This run uses the ASAP7 PDK with modified .lib files. The gates' delay, capacitance and power values were changed, so the results differ from those of the original ASAP7. The other PDK files (.lef, .gds, wire RC) are unchanged.

### src/rtl/cpu_types_pkg.sv
// Shared CPU-side types: memory word, RAM handshake state and arbiter FSM state.
package cpu_types_pkg;

  localparam int unsigned WORD_W = 32;

  typedef logic [WORD_W-1:0] word_t;

  // RAM handshake reported by the memory model.
  typedef enum logic [1:0] {
    FREE   = 2'd0,
    BUSY   = 2'd1,
    ACCESS = 2'd2,
    ERROR  = 2'd3
  } ramstate_t;

  // One-hot arbiter states; any other pattern is treated as illegal.
  typedef enum logic [2:0] {
    IDLE    = 3'b001,
    GRANT_I = 3'b010,
    GRANT_D = 3'b100
  } arb_state_t;

endpackage

### src/rtl/mem_arbiter.sv
// Single-port RAM arbiter between instruction fetch and data access.
// Data wins by default; a waiting fetch is forced through after DSTREAK_MAX
// consecutive data completions. Grant outputs are combinational so that a
// RAM ACCESS response completes the requester in the same cycle.
module mem_arbiter
  import cpu_types_pkg::*;
#(
  parameter int unsigned DSTREAK_MAX = 4,
  parameter int unsigned RAM_ERR_W   = 8
) (
  input  logic                 CLK,
  input  logic                 RST,
  input  logic                 iREN,
  input  word_t                iaddr,
  input  logic                 dREN,
  input  logic                 dWEN,
  input  word_t                daddr,
  input  word_t                dstore,
  output logic                 iwait,
  output logic                 dwait,
  output word_t                iload,
  output word_t                dload,
  output logic                 ramREN,
  output logic                 ramWEN,
  output word_t                ramaddr,
  output word_t                ramstore,
  input  word_t                ramload,
  input  ramstate_t            ramstate,
  output logic [RAM_ERR_W-1:0] err_cnt
);

  localparam int unsigned STREAK_W = (DSTREAK_MAX > 0) ? $clog2(DSTREAK_MAX + 1) : 1;

  arb_state_t           r_state;
  arb_state_t           w_next_state;
  logic [STREAK_W-1:0]  r_dstreak;
  logic [RAM_ERR_W-1:0] r_err_cnt;

  logic w_dreq;
  logic w_streak_at_max;
  logic w_i_done;
  logic w_d_done;
  logic w_err_hit;

  assign w_dreq          = dREN | dWEN;
  assign w_streak_at_max = (r_dstreak == STREAK_W'(DSTREAK_MAX));
  assign err_cnt         = r_err_cnt;

  // State register.
  always_ff @(posedge CLK) begin
    if (RST) begin
      r_state <= IDLE;
    end else begin
      r_state <= w_next_state;
    end
  end

  // Next state and grant outputs; while RST is high the idle view is shown
  // so an aborted access can never produce a completion.
  always_comb begin
    w_next_state = r_state;
    iwait        = iREN;
    dwait        = w_dreq;
    iload        = '0;
    dload        = '0;
    ramREN       = 1'b0;
    ramWEN       = 1'b0;
    ramaddr      = '0;
    ramstore     = '0;
    w_i_done     = 1'b0;
    w_d_done     = 1'b0;
    w_err_hit    = 1'b0;

    if (!RST) begin
      case (r_state)
        IDLE: begin
          if (w_dreq && !(iREN && w_streak_at_max)) begin
            w_next_state = GRANT_D;
          end else if (iREN) begin
            w_next_state = GRANT_I;
          end
        end

        GRANT_I: begin
          if (!iREN) begin
            w_next_state = IDLE;
          end else begin
            ramREN  = 1'b1;
            ramaddr = iaddr;
            case (ramstate)
              ACCESS: begin
                iwait        = 1'b0;
                iload        = ramload;
                w_i_done     = 1'b1;
                w_next_state = IDLE;
              end
              ERROR:   w_err_hit = 1'b1;
              default: ;
            endcase
          end
        end

        GRANT_D: begin
          if (!w_dreq) begin
            w_next_state = IDLE;
          end else begin
            ramaddr  = daddr;
            ramstore = dstore;
            ramWEN   = dWEN;
            ramREN   = ~dWEN;
            case (ramstate)
              ACCESS: begin
                dwait        = 1'b0;
                dload        = dWEN ? '0 : ramload;
                w_d_done     = 1'b1;
                w_next_state = IDLE;
              end
              ERROR:   w_err_hit = 1'b1;
              default: ;
            endcase
          end
        end

        default: w_next_state = IDLE;
      endcase
    end
  end

  // Consecutive data completions seen while a fetch is waiting.
  always_ff @(posedge CLK) begin
    if (RST || !iREN || w_i_done) begin
      r_dstreak <= '0;
    end else if (w_d_done && !w_streak_at_max) begin
      r_dstreak <= r_dstreak + STREAK_W'(1);
    end
  end

  // Saturating count of RAM ERROR responses on a live grant.
  always_ff @(posedge CLK) begin
    if (RST) begin
      r_err_cnt <= '0;
    end else if (w_err_hit && (r_err_cnt != '1)) begin
      r_err_cnt <= r_err_cnt + RAM_ERR_W'(1);
    end
  end

endmodule

### config.mk
export PLATFORM = asap7
export DESIGN_NAME = mem_arbiter
export DESIGN_NICKNAME = d
export VERILOG_FILES = /design/src/rtl/cpu_types_pkg.sv /design/src/rtl/mem_arbiter.sv
export SDC_FILE = /design/constraint.sdc
export NUM_CORES = 1
export LEC_CHECK = 0
export BC_NLDM_LIB_FILES = /design/modified/asap7sc7p5t_AO_RVT_FF_nldm_211120.lib /design/modified/asap7sc7p5t_INVBUF_RVT_FF_nldm_220122.lib /design/modified/asap7sc7p5t_OA_RVT_FF_nldm_211120.lib /design/modified/asap7sc7p5t_SIMPLE_RVT_FF_nldm_211120.lib /design/modified/asap7sc7p5t_SEQ_RVT_FF_nldm_220123.lib
export BUFFER_PORTS_ARGS = -buffer_cell BUFx2_ASAP7_75t_R
export CAP_MARGIN = 20
export CORE_MARGIN = 1
export CORE_UTILIZATION = 36
export CORNER = BC
export CTS_BUF_LIST = BUFx4_ASAP7_75t_R BUFx8_ASAP7_75t_R
export DETAILED_ROUTE_END_ITERATION = 16
export HOLD_SLACK_MARGIN = 6.0
export PLACE_DENSITY = 0.83
export SLEW_MARGIN = 25
export SYNTH_ARGS = -nofsm -noshare
export SYNTH_HDL_FRONTEND = slang
export SYNTH_SLANG_ARGS = --single-unit
### constraint.sdc
# times in ps, capacitances in fF
create_clock -name CLK -period 140 [get_ports CLK]
set_input_delay 14 -clock CLK [delete_from_list [all_inputs] [get_ports CLK]]
set_output_delay 14 -clock CLK [all_outputs]
set_load 2 [all_outputs]
### asap7_excerpts/config.mk
# Excerpt of asap7/config.mk
# The design's config.mk overrides what is set with ?=.
export DONT_USE_CELLS          = *x1p*_ASAP7* *xp*_ASAP7*
export DONT_USE_CELLS          += SDF* ICG*
export IO_PLACER_H             ?= M4
export IO_PLACER_V             ?= M5
export MIN_ROUTING_LAYER       ?= M2
export MIN_CLK_ROUTING_LAYER   ?= M4
export MAX_ROUTING_LAYER       ?= M7
### asap7_excerpts/tech.lef
# Excerpt of asap7/lef/asap7_tech_1x_201209.lef
LAYER M2
  TYPE ROUTING ;
  DIRECTION HORIZONTAL ;
  WIDTH 0.018 ;
  PITCH 0.045 0.036 ;
END M2
LAYER M3
  TYPE ROUTING ;
  DIRECTION VERTICAL ;
  PITCH 0.036 ;
  WIDTH 0.018 ;
END M3
LAYER M4
  TYPE ROUTING ;
  DIRECTION HORIZONTAL ;
  PITCH 0.048 ;
  WIDTH 0.024 ;
END M4
LAYER M5
  TYPE ROUTING ;
  DIRECTION VERTICAL ;
  PITCH 0.048 ;
  WIDTH 0.024 ;
END M5
LAYER M6
  TYPE ROUTING ;
  DIRECTION HORIZONTAL ;
  PITCH 0.064 ;
  WIDTH 0.032 ;
END M6
LAYER M7
  TYPE ROUTING ;
  DIRECTION VERTICAL ;
  PITCH 0.064 ;
  WIDTH 0.032 ;
  TYPE ROUTING ;
  DIRECTION VERTICAL ;
END M7
# Excerpt of asap7/lef/asap7sc7p5t_28_R_1x_220121a.lef
SITE asap7sc7p5t
  CLASS CORE ;
  SIZE 0.054 BY 0.270 ;
END asap7sc7p5t
### asap7_excerpts/setRC.tcl
# Excerpt of asap7/setRC.tcl
# kohm/um and fF/um, for estimates until the routed wires are extracted.
set_layer_rc -layer M2 -resistance 4.62311E-02 -capacitance 1.84542E-01
set_layer_rc -layer M3 -resistance 3.63251E-02 -capacitance 1.53955E-01
set_layer_rc -layer M4 -resistance 2.03083E-02 -capacitance 1.89434E-01
set_layer_rc -layer M5 -resistance 1.93005E-02 -capacitance 1.71593E-01
set_layer_rc -layer M6 -resistance 1.18619E-02 -capacitance 1.76146E-01
set_layer_rc -layer M7 -resistance 1.25311E-02 -capacitance 1.47030E-01
set_wire_rc -signal -resistance 3.23151E-02 -capacitance 1.73323E-01
set_wire_rc -clock -resistance 5.13971E-02 -capacitance 1.44549E-01
### asap7_excerpts/modified/cells.lib
/* modified .lib (not the original values) */
/* An excerpt, not the whole library; the values are the modified ones that the flow read. Cells:
   for some kinds of gate, the type with the most total area after synthesis of run 1. It also
   covers part of the worst setup path after layout of run 1. Some of that path's arcs have their
   delay table, with only the index points near the path's slews and loads. Where several tables fit
   an arc's edges, the slowest sets its delay; tables that set no delay on this path are left out.
   The other tables are samples, cut to their first index points. All files have the units and
   conditions of the first. Other cells, attributes and tables are omitted. */
/* /design/modified/asap7sc7p5t_AO_RVT_FF_nldm_211120.lib (modified) */
library (asap7sc7p5t_AO_RVT_FF_nldm_211120) {
  delay_model : table_lookup;
  capacitive_load_unit (1,ff);
  leakage_power_unit : "1pW";
  time_unit : "1ps";
  voltage_unit : "1V";
  nom_voltage : 0.77;
  lu_table_template (delay_template_7x7_x1) {
    variable_1 : input_net_transition;
    variable_2 : total_output_net_capacitance;
  }
  cell (AO32x1_ASAP7_75t_R) {
    area : 0.11664;
    leakage_power () {
      value : 35.6617;
    }
    pin (Y) {
      direction : output;
      function : "(A1 * A2 * A3) + (B1 * B2)";
      timing () {
        related_pin : "A3";
        timing_sense : positive_unate;
        timing_type : combinational;
        when : "(A1 * A2 * !B1 * !B2)";
        cell_rise (delay_template_7x7_x1) {
          index_1 ("20, 40, 80");
          index_2 ("0.72, 1.44");
          values ( \
            "12.7794, 14.4721", \
            "14.0744, 15.7729", \
            "15.8359, 17.602" \
          );
        }
      }
    }
    pin (A1) {
      direction : input;
      capacitance : 0.472543;
    }
    pin (A2) {
      direction : input;
      capacitance : 0.399276;
    }
    pin (A3) {
      direction : input;
      capacitance : 0.439831;
    }
    pin (B1) {
      direction : input;
      capacitance : 0.413023;
    }
    pin (B2) {
      direction : input;
      capacitance : 0.376626;
    }
  }
}
/* /design/modified/asap7sc7p5t_INVBUF_RVT_FF_nldm_220122.lib (modified) */
library (asap7sc7p5t_INVBUF_RVT_FF_nldm_211120) {
  lu_table_template (delay_template_7x7_x1) {
    variable_1 : input_net_transition;
    variable_2 : total_output_net_capacitance;
  }
  power_lut_template (power_template_7x7_x1) {
    variable_1 : input_transition_time;
    variable_2 : total_output_net_capacitance;
  }
  cell (BUFx2_ASAP7_75t_R) {
    area : 0.0729;
    leakage_power () {
      value : 47.8382;
    }
    pin (Y) {
      direction : output;
      function : "A";
      timing () {
        related_pin : "A";
        timing_sense : positive_unate;
        timing_type : combinational;
        cell_rise (delay_template_7x7_x1) {
          index_1 ("5, 10");
          index_2 ("1.44, 2.88");
          values ( \
            "8.08479, 9.54185", \
            "9.05625, 10.5096" \
          );
        }
      }
      internal_power () {
        related_pin : "A";
        rise_power (power_template_7x7_x1) {
          index_1 ("5, 10, 20");
          index_2 ("1.44, 2.88, 5.76");
          values ( \
            "0.434843, 0.454687, 0.475749", \
            "0.421827, 0.439106, 0.459157", \
            "0.410775, 0.422848, 0.433588" \
          );
        }
      }
    }
    pin (A) {
      direction : input;
      capacitance : 0.623205;
    }
  }
  cell (INVx1_ASAP7_75t_R) {
    area : 0.04374;
    leakage_power () {
      value : 14.6773;
    }
    pin (Y) {
      direction : output;
      function : "!A";
    }
    pin (A) {
      direction : input;
      capacitance : 0.567484;
    }
  }
  cell (INVx2_ASAP7_75t_R) {
    area : 0.05832;
    pin (Y) {
      direction : output;
      function : "!A";
      timing () {
        related_pin : "A";
        timing_sense : negative_unate;
        timing_type : combinational;
        cell_rise (delay_template_7x7_x1) {
          index_1 ("10, 20");
          index_2 ("1.44, 2.88");
          values ( \
            "5.83803, 7.93222", \
            "7.68082, 10.4745" \
          );
        }
      }
    }
    pin (A) {
      direction : input;
      capacitance : 1.09597;
    }
  }
}
/* /design/modified/asap7sc7p5t_OA_RVT_FF_nldm_211120.lib (modified) */
library (asap7sc7p5t_OA_RVT_FF_nldm_211120) {
  lu_table_template (delay_template_7x7_x1) {
    variable_1 : input_net_transition;
    variable_2 : total_output_net_capacitance;
  }
  cell (OA211x2_ASAP7_75t_R) {
    area : 0.11664;
    leakage_power () {
      value : 67.0207;
    }
    pin (Y) {
      direction : output;
      function : "(A1 * B * C) + (A2 * B * C)";
      timing () {
        related_pin : "A1";
        timing_sense : positive_unate;
        timing_type : combinational;
        cell_rise (delay_template_7x7_x1) {
          index_1 ("5, 10, 20");
          index_2 ("1.44, 2.88, 5.76");
          values ( \
            "11.4218, 13.1237, 15.9345", \
            "12.2594, 13.9048, 16.7292", \
            "13.8721, 15.5575, 18.3712" \
          );
        }
      }
    }
    pin (A1) {
      direction : input;
      capacitance : 0.503284;
    }
    pin (A2) {
      direction : input;
      capacitance : 0.53049;
    }
    pin (B) {
      direction : input;
      capacitance : 0.406426;
    }
    pin (C) {
      direction : input;
      capacitance : 0.415953;
    }
  }
}
/* /design/modified/asap7sc7p5t_SIMPLE_RVT_FF_nldm_211120.lib (modified) */
library (asap7sc7p5t_SIMPLE_RVT_FF_nldm_250407) {
  lu_table_template (delay_template_7x7) {
    variable_1 : input_net_transition;
    variable_2 : total_output_net_capacitance;
  }
  power_lut_template (power_template_7x7) {
    variable_1 : input_transition_time;
    variable_2 : total_output_net_capacitance;
  }
  cell (AND2x2_ASAP7_75t_R) {
    area : 0.08748;
    cell_leakage_power : 63.0588;
    leakage_power () {
      value : 63.0588;
    }
    pin (Y) {
      direction : output;
      function : "(A * B)";
      internal_power () {
        related_pin : "B";
        rise_power (power_template_7x7) {
          index_1 ("5, 10");
          index_2 ("1.44, 2.88, 5.76");
          values ( \
            "0.583249, 0.602726, 0.621472", \
            "0.574429, 0.591454, 0.612097" \
          );
        }
      }
    }
    pin (A) {
      direction : input;
      capacitance : 0.520285;
    }
    pin (B) {
      direction : input;
      capacitance : 0.53085;
    }
  }
  cell (AND4x2_ASAP7_75t_R) {
    area : 0.11664;
    pin (Y) {
      direction : output;
      function : "(A * B * C * D)";
      timing () {
        related_pin : "C";
        timing_sense : positive_unate;
        timing_type : combinational;
        cell_rise (delay_template_7x7) {
          index_1 ("5, 10");
          index_2 ("2.88, 5.76, 11.52");
          values ( \
            "20.7698, 24.5529, 30.9265", \
            "21.3248, 25.1052, 31.4808" \
          );
        }
      }
    }
    pin (A) {
      direction : input;
      capacitance : 0.6043;
    }
    pin (B) {
      direction : input;
      capacitance : 0.564551;
    }
    pin (C) {
      direction : input;
      capacitance : 0.562458;
    }
    pin (D) {
      direction : input;
      capacitance : 0.57877;
    }
  }
  cell (NAND2x1_ASAP7_75t_R) {
    area : 0.08748;
    cell_leakage_power : 28.4789;
    leakage_power () {
      value : 28.4789;
    }
    pin (Y) {
      direction : output;
      function : "(!A) + (!B)";
      timing () {
        related_pin : "A";
        timing_sense : negative_unate;
        timing_type : combinational;
        cell_rise (delay_template_7x7) {
          index_1 ("5, 10");
          index_2 ("0.72, 1.44");
          values ( \
            "6.1264, 7.70819", \
            "7.42124, 9.01248" \
          );
        }
      }
    }
    pin (A) {
      direction : input;
      capacitance : 1.12214;
    }
    pin (B) {
      direction : input;
      capacitance : 1.12377;
    }
  }
  cell (NOR2x1_ASAP7_75t_R) {
    area : 0.08748;
    cell_leakage_power : 19.7253;
    leakage_power () {
      value : 19.7253;
    }
    pin (Y) {
      direction : output;
      function : "(!A * !B)";
      timing () {
        related_pin : "A";
        timing_sense : negative_unate;
        timing_type : combinational;
        cell_rise (delay_template_7x7) {
          index_1 ("5, 10");
          index_2 ("0.72, 1.44, 2.88");
          values ( \
            "5.35426, 6.84497, 9.76061", \
            "6.316, 7.85429, 10.7845" \
          );
        }
      }
    }
    pin (A) {
      direction : input;
      capacitance : 1.00228;
    }
    pin (B) {
      direction : input;
      capacitance : 1.01585;
    }
  }
  cell (OR3x1_ASAP7_75t_R) {
    area : 0.08748;
    cell_leakage_power : 33.4911;
    leakage_power () {
      value : 33.4911;
    }
    pin (Y) {
      direction : output;
      function : "(A) + (B) + (C)";
      timing () {
        related_pin : "A";
        timing_sense : positive_unate;
        timing_type : combinational;
        cell_rise (delay_template_7x7) {
          index_1 ("5, 10, 20");
          index_2 ("0.72, 1.44, 2.88");
          values ( \
            "7.08973, 8.56693, 11.3357", \
            "8.08846, 9.56753, 12.3416", \
            "9.45266, 10.953, 13.7651" \
          );
        }
      }
    }
    pin (A) {
      direction : input;
      capacitance : 0.522956;
    }
    pin (B) {
      direction : input;
      capacitance : 0.49055;
    }
    pin (C) {
      direction : input;
      capacitance : 0.517014;
    }
  }
  cell (XNOR2x1_ASAP7_75t_R) {
    area : 0.17496;
    cell_leakage_power : 116.498;
    leakage_power () {
      value : 116.498;
    }
    pin (Y) {
      direction : output;
      function : "(A * B) + (!A * !B)";
      timing () {
        related_pin : "A";
        timing_sense : non_unate;
        timing_type : combinational;
        cell_rise (delay_template_7x7) {
          index_1 ("5, 10");
          index_2 ("0.72, 1.44, 2.88");
          values ( \
            "7.04273, 8.92457, 12.5408", \
            "8.53247, 10.3788, 13.9921" \
          );
        }
      }
    }
    pin (A) {
      direction : input;
      capacitance : 1.2441;
    }
    pin (B) {
      direction : input;
      capacitance : 1.25744;
    }
  }
}
/* /design/modified/asap7sc7p5t_SEQ_RVT_FF_nldm_220123.lib (modified) */
library (asap7sc7p5t_SEQ_RVT_FF_nldm_220123) {
  lu_table_template (delay_template_7x7) {
    variable_1 : input_net_transition;
    variable_2 : total_output_net_capacitance;
  }
  power_lut_template (passive_power_template_7x1) {
    variable_1 : input_transition_time;
  }
  cell (DFFHQNx1_ASAP7_75t_R) {
    area : 0.2916;
    leakage_power () {
      value : 66.3071;
    }
    pin (QN) {
      direction : output;
      function : "IQN";
      timing () {
        related_pin : "CLK";
        timing_sense : non_unate;
        timing_type : rising_edge;
        cell_fall (delay_template_7x7) {
          index_1 ("5, 10");
          index_2 ("2.88, 5.76");
          values ( \
            "26.6019, 32.2723", \
            "27.5808, 33.2506" \
          );
        }
      }
    }
    pin (CLK) {
      direction : input;
      capacitance : 0.417608;
      internal_power () {
        when : "(!D * !QN)";
        fall_power (passive_power_template_7x1) {
          index_1 ("5, 10");
          values ( \
            "0.773734, 0.767489" \
          );
        }
      }
    }
    pin (D) {
      direction : input;
      capacitance : 0.49708;
    }
    ff (IQN,IQNN) {
      clocked_on : "CLK";
      next_state : "!D";
    }
  }
}
(results with the modified .lib)
The excerpt's cells in the synthesized netlist of run 1:

Instances and area
* AND2x2: count 69, area of all instances 6.036 um2
* DFFHQNx1: count 14, area of all instances 4.082 um2
* BUFx2: count 55, area of all instances 4.010 um2
* AO32x1: count 33, area of all instances 3.849 um2
* INVx1: count 23, area of all instances 1.006 um2
* NAND2x1: count 6, area of all instances 0.525 um2
* OA211x2: count 4, area of all instances 0.467 um2
* NOR2x1: count 4, area of all instances 0.350 um2
* OR3x1: count 4, area of all instances 0.350 um2
* XNOR2x1: count 1, area of all instances 0.175 um2
* AND4x2: count 1, area of all instances 0.117 um2
* other types (23): count 80, area of all instances 8.281 um2
* total: count 294, area of all instances 29.247 um2

Slew, load and delay along the final worst setup path of run 1:

With extracted wires. A load is pins plus wire; the timer also models wire resistance, so a delay can differ from the table's value at that load.

* path type: reg2out
* clock arrival at the launching flip-flop: 22.3 ps

Arc by arc
* DFFHQNx1: pins CLK->QN, edge in and out rise->fall, input wire delay 0.0 ps, input slew 7.9 ps, fanout 3, load 3.32 fF, arc delay 27.8 ps
* INVx2: pins A->Y, edge in and out fall->rise, input wire delay 0.5 ps, input slew 17.9 ps, fanout 2, load 1.21 fF, arc delay 6.8 ps
* AND4x2: pins C->Y, edge in and out rise->rise, input wire delay 0.1 ps, input slew 7.8 ps, fanout 3, load 3.81 fF, arc delay 22.2 ps
* BUFx6f: pins A->Y, edge in and out rise->rise, input wire delay 0.2 ps, input slew 14.0 ps, fanout 4, load 6.03 fF, arc delay 9.5 ps
* BUFx6f: pins A->Y, edge in and out rise->rise, input wire delay 0.8 ps, input slew 6.8 ps, fanout 30, load 18.07 fF, arc delay 9.3 ps
* AO32x1: pins A3->Y, edge in and out rise->rise, input wire delay 8.2 ps, input slew 28.6 ps, fanout 1, load 0.67 fF, arc delay 13.2 ps
* BUFx2: pins A->Y, edge in and out rise->rise, input wire delay 0.0 ps, input slew 6.4 ps, fanout 1, load 2.42 fF, arc delay 9.2 ps

* arrival: 130.6 ps
* data required time: 126.0 ps
* path slack: -4.6 ps

(results with the modified .lib)
==> results of run 1 <==
## flip-flops by register name (all words and copies together) (netlist names)
signal     cells
r_state        3
r_dstreak      3
err_cnt        8
## worst max path at each step
stage	from	to	slack (ps)	depth (start not counted)
2_1_floorplan	r_state[1]	ramaddr[0]	13	6
3_3_place_gp	r_state[1]	ramaddr[11]	13	6
3_5_place_dp	r_state[1]	ramaddr[5]	12	6
4_1_cts	r_state[2]	dload[15]	0.07	6
5_1_grt	r_state[2]	ramaddr[17]	-6	6
6_report	r_state[2]	ramaddr[18]	-5	6
## layout by cell type (no fill, tap or decap), types with 2 or more instances in the layout
cell	count
AND3x4	4
BUFx2	200
AO21x1	6
AND3x1	38
OA211x2	4
BUFx3	52
AND3x2	2
AO32x1	33
OR3x1	4
AND5x1	3
AND2x2	37
AND2x4	33
NAND3x1	2
DFFHQNx1	14
NAND2x1	6
OA21x2	3
INVx2	2
BUFx4	3
AOI21x1	2
OR4x1	3
BUFx6f	43
NOR2x1	4
INVx1	21
OR2x2	2
## power by group through the flow
| stage | sequential (mW) | clock, mW | combinational (mW) |
|---|---|---|---|
| final | 0.172 | 0.206 | 0.308 |
| after global routing | 0.172 | 0.212 | 0.316 |
| after CTS | 0.171 | 0.207 | 0.293 |
| after detailed placement | 0.175 | 0 | 0.268 |
| after global placement | 0.175 | 0 | 0.265 |
| after floorplan | 0.176 | 0 | 0.108 |
## critical path, stage by stage (launching register included)
cell      delay [ps]
DFFHQNx1          28
INVx2              7
AND4x2            22
BUFx6f            10
BUFx6f             9
AO32x1            13
BUFx2              9
## cells by family after synthesis
group                     Yosys count  share of synthesized area, %
and+or+nand+nor                   142                          44.2
xor gates and xnor gates            3                          1.74
buffers and inverters              82                          18.8
DFF                                14                          14.0
AOI/OAI and AO/OA                  53                          21.3
## repair_timing
item | in CTS | in global routing
setup endpoints to repair | 128 | 96
pin swaps | 2 | 65
hold buffers | 3 | 0
gates cloned | 4 | 0
hold endpoints to repair | 3 | 0
setup buffers | 5 | 0
gates resized for setup | 37 | 147
## metal layers
layer  global-route usage [%]  vias up  part of all wire, %
M3                       20.7      398                   47
M5                       5.08        0                  6.9
M6                          0        0                    0
M2                       20.4     1882                   30
M4                       6.44      132                   16
M1                          -     1480                    -
M7                          0        -                    0
## final cells by class
class | count | area, um2 | area share (%)
Timing Repair Buffer | 296 | 25.7 | 46.5
Multi-Input combinational cell | 198 | 22.0 | 39.9
Sequential cell | 14 | 4.08 | 7.40
Tap cell | 66 | 1.92 | 3.49
Inverter | 23 | 1.04 | 1.88
Clock buffer | 4 | 0.481 | 0.872
## through the flow
stage / cell area, um2 / hold WS (ps)
5_1_grt: 55.2 / 12.0
2_1_floorplan: 29.2 / 11.6
3_3_place_gp: 47.7 / 22.5
3_5_place_dp: 47.7 / 22.5
6_report: 55.2 / 11.8
4_1_cts: 50.4 / 11.4
==> flow_summary.toml, run 1 <==
[yosys]
yosys_warnings = 1
synth.distinct_cells = 34
netlist_instances = 294
syn_area_per_cell_um2 = 0.0995
synth.most_common_cell = "AND2x2"
yosys-top-cells-count = "AND2x2, BUFx2, AND3x1"
ys_ff_latch = 14
synth_area_um2 = 29.2
synth_top_area_share_pct = 20.6
ys_async_sr_fraction_pct = 0
yosysTopAreaCell = "AND2x2"
synthTopCellsByArea = "AND2x2, DFFHQNx1, BUFx2, AO32x1, AND3x1"
synthFlopType = "DFFHQNx1"
synth_fp_nets = 429
synth_seq_area_share_pct = 14.0

[min_path]
min_path_type = "input port to flop"
hold_end = "r_state[0]"
whs_path_depth = 3
hold_path.startpoint = "RST"

[placement]
place_hpwl_um = 938
dp_slack_ps = 11.8
place_inst = 585
io_buffers = 274
routabilityCongestion = 0.608

[power_and_ir_drop]
p_clk_share_pct = 30.1
p_total_mw = 0.686
p_int_mw = 0.545
vdd_drop_max_uv = 4170
power_density_nw_per_um2 = 12400
power_leakage_nw = 25.8
p_seq_share_pct = 25.0
pwr-share-comb_pct = 44.9
swShare_pct = 20.5
netSwitchingPower_mw = 0.141

[layout]
nets = 671
syn2layout_area_growth_pct = 88.6
antenna_cells = 0
fin_cells = 601
fillers = 372
final_util_pct = 69.1
drive_gt1_share_pct = 73.1

[floorplanning]
coreArea_um2 = 79.9
num_io_pins = 275
dieArea_um2 = 121
rows = 33
initial_core_util_pct = 36.6
die_w_um = 11.0
die_h_um = 11.0

[sta]
worst_pin_slew_ps = 56.4
final_hold_viol_count = 0
clock_skew_ps = 0.742
min_period_over_period_pct = 103
slew_headroom_pct = 82.4
layout_setup_ws_ps = -4.60
slew_violations = 0
tns_ps = -102
period_needed_ps = 145
finalSetupViolCount = 71
rsz0062_at_grt = "yes"
clock.fmax_mhz = 6920

[cts]
htree_levels = 1
clk_latency_ps = 23
cts_buffers = 3
root_buffer = "BUFx4"
cts_buffer_depth = 2
clkTransAtPathRegs_ps = 8
clkSinkCount = 14
tritoncts = "done"

[grt]
grt_pass1_wl_um = 1750
grt_max_degree = 50
grt_pass1_vias = 3840
grt_overflow_total = 0
grtUsageTotal_pct = 10.7

[status]
outcome = "finished with violations"
violations = "setup timing"

[routing]
wl_m2_um = 377
dr_wl_m3_um = 601
drt-vias-per-instance = 6.48
drt-pass1-iter-count = 4
vias = 3892
antenna_left = 0
dr_wl_m4_um = 200
wirelength_um = 1270
first_iter_violations = 122
drc = 0
wl_per_cell_um = 2.11

[worst_setup_path]
reg2reg_slack_ps = 10
critPathMaxFanout = 30
cp-end-kind = "primary output"
start_kind = "flop"
crit_required_ps = 126
cp.arrival_ps = 131
reg2reg_to = "err_cnt[0]"
r2r_start = "err_cnt[3]"
worstRegToRegCells = 5
critical_path_class = "flop to primary output"

[flow_run]
max_cap_violations = 0
No activity file was read; power rests on OpenSTA's default activity.
==> run 2: changes to the inputs <==
- CORE_UTILIZATION: 36 -> 39
- CTS_BUF_LIST: BUFx4_ASAP7_75t_R BUFx8_ASAP7_75t_R -> BUFx8_ASAP7_75t_R BUFx16f_ASAP7_75t_R
- PLACE_DENSITY: 0.83 -> 0.89
- clock period: 140 -> 170 ps (I/O delays scaled with it)
(results with the modified .lib)
==> run 2 against run 1 <==
The run now ends clean. Sequential share of layout area rose by 1.1 points. Via count decreased by 4.2%. Largest cell class unchanged. Hold slack lost 1.4 ps. Worst setup slack gained 7.3 ps. Critical path depth down 1. Wire length fell by 12%.
==> flow_summary.toml, run 2 (synthesized netlist as in run 1, its figures left out) <==
[status]
outcome = "finished clean"

[sta]
slew_headroom_pct = 75.8
tns_ps = 0
min_period_over_period_pct = 98.4
final_hold_viol_count = 0
timing.hold.ws_ps = 10.4
clock_skew_ps = 0.462
clock.fmax_mhz = 5980
finalSetupViolCount = 0
worst_pin_slew_ps = 77.3
slew_violations = 0
layout_setup_ws_ps = 2.74
rsz0062_at_grt = "no"
period_needed_ps = 167

[grt]
grt_pass1_wl_um = 1670
grt_pass1_vias = 3616
grtUsageTotal_pct = 11.2
grt_overflow_total = 0
grt_max_degree = 78

[routing]
first_iter_violations = 90
vias = 3728
wl_per_cell_um = 1.93
antenna_left = 0
wirelength_um = 1120
drt-vias-per-instance = 6.42
drt-pass1-iter-count = 4
drc = 0

[placement]
placed_cell_area_um2 = 47.2
io_buffers = 274
place_inst = 577
routabilityCongestion = 0.626
place_hpwl_um = 961
dp_slack_ps = 25.2

[cts]
cts_buffer_depth = 2
clkSinkCount = 14
tritoncts = "done"
root_buffer = "BUFx8"
htree_levels = 1
cts_buffers = 3
clk_latency_ps = 20
clkTransAtPathRegs_ps = 6

[floorplanning]
coreArea_um2 = 71.9
dieArea_um2 = 114
die_h_um = 10.7
rows = 31
die_w_um = 10.7
initial_core_util_pct = 40.7
num_io_pins = 275

[layout]
fin_cells = 581
final_cell_mix = "BUFx2, AND2x2, AND3x1"
drive_gt1_share_pct = 71.3
largest_register_ffs = 8
nets = 656
final_util_pct = 66.5
syn2layout_area_growth_pct = 63.4
antenna_cells = 0
layout_commonest_cell = "BUFx2"
final_cell_area_um2 = 47.8

[power_and_ir_drop]
power_leakage_nw = 19.2
vdd_drop_max_uv = 3960
power_density_nw_per_um2 = 11500
p_total_mw = 0.551

[worst_setup_path]
cp.arrival_ps = 150
critical_path_class = "flop to primary output"
crit_required_ps = 153
reg2reg_to = "err_cnt[7]"
endpoint = "ramaddr[27]"
worstRegToRegCells = 6
cp-startpoint = "r_state[2]"
critPathMaxFanout = 56
r2r_start = "r_state[2]"
start_kind = "flop"
cp-end-kind = "primary output"
reg2reg_slack_ps = 31

[min_path]
min_path_type = "input port to flop"

[flow_run]
max_cap_violations = 0
[run 2: cell types whose count changed in the layout (fill, tap and decap cells not counted)]
cell and change:
AND3x1 +3, AND3x2 +1, INVx1 +2, INVx2 -2, BUFx6f -41, AND2x2 +32, BUFx4 -3, BUFx2 +75
AND3x4 -4, BUFx3 -48, AND2x4 -32, BUFx12f -1, BUFx8 +2
[run 2: cell type report]
type	count	area, um2
clock buffer	3	0.525
fill	389	24.1
inverter	23	1.01
multi-input combinational	198	19.7
sequential	14	4.08
tap	62	1.81
timing repair buffer	281	20.7
[run 2: layer usage]
metal | up-vias | GRT usage, % | wire length, um
M7 | - | 0 | 0
M6 | 0 | 0 | 0
M5 | 0 | 5.06 | 108
M4 | 133 | 7.72 | 221
M3 | 411 | 20.7 | 453
M2 | 1734 | 21.6 | 339
M1 | 1450 | - | -
[run 2: worst max-delay path, cell delays in order, from the launching register on]
cell      delay, ps
DFFHQNx1         33
INVx1            11
AND4x2           23
BUFx3            21
AO32x1           16
BUFx2             9
[run 2: timing repair]
| action | in CTS | in global routing |
|---|---|---|
| setup endpoints to repair | 0 | 23 |
| hold buffers | 1 | 0 |
| gates resized for setup | 0 | 1 |
| endpoints found under the hold margin | 1 | 0 |
| setup buffers | 0 | 0 |
[run 2: worst min path at each step]
stage | startpoint | end | slack (ps) | cells after the start
6_report | iREN | r_state[1] | 10 | 2
5_1_grt | iREN | r_state[1] | 11 | 2
4_1_cts | iREN | r_state[1] | 10 | 2
3_5_place_dp | RST | err_cnt[5] | 25 | 2
3_3_place_gp | RST | err_cnt[5] | 25 | 2
2_1_floorplan | RST | err_cnt[5] | 15 | 1
[run 2: power by group]
group	internal, mW	total (mW)	switching, mW
sequential	0.138	0.143	0.00498
combinational	0.152	0.216	0.0638
clock	0.154	0.191	0.0370
total	0.445	0.551	0.106
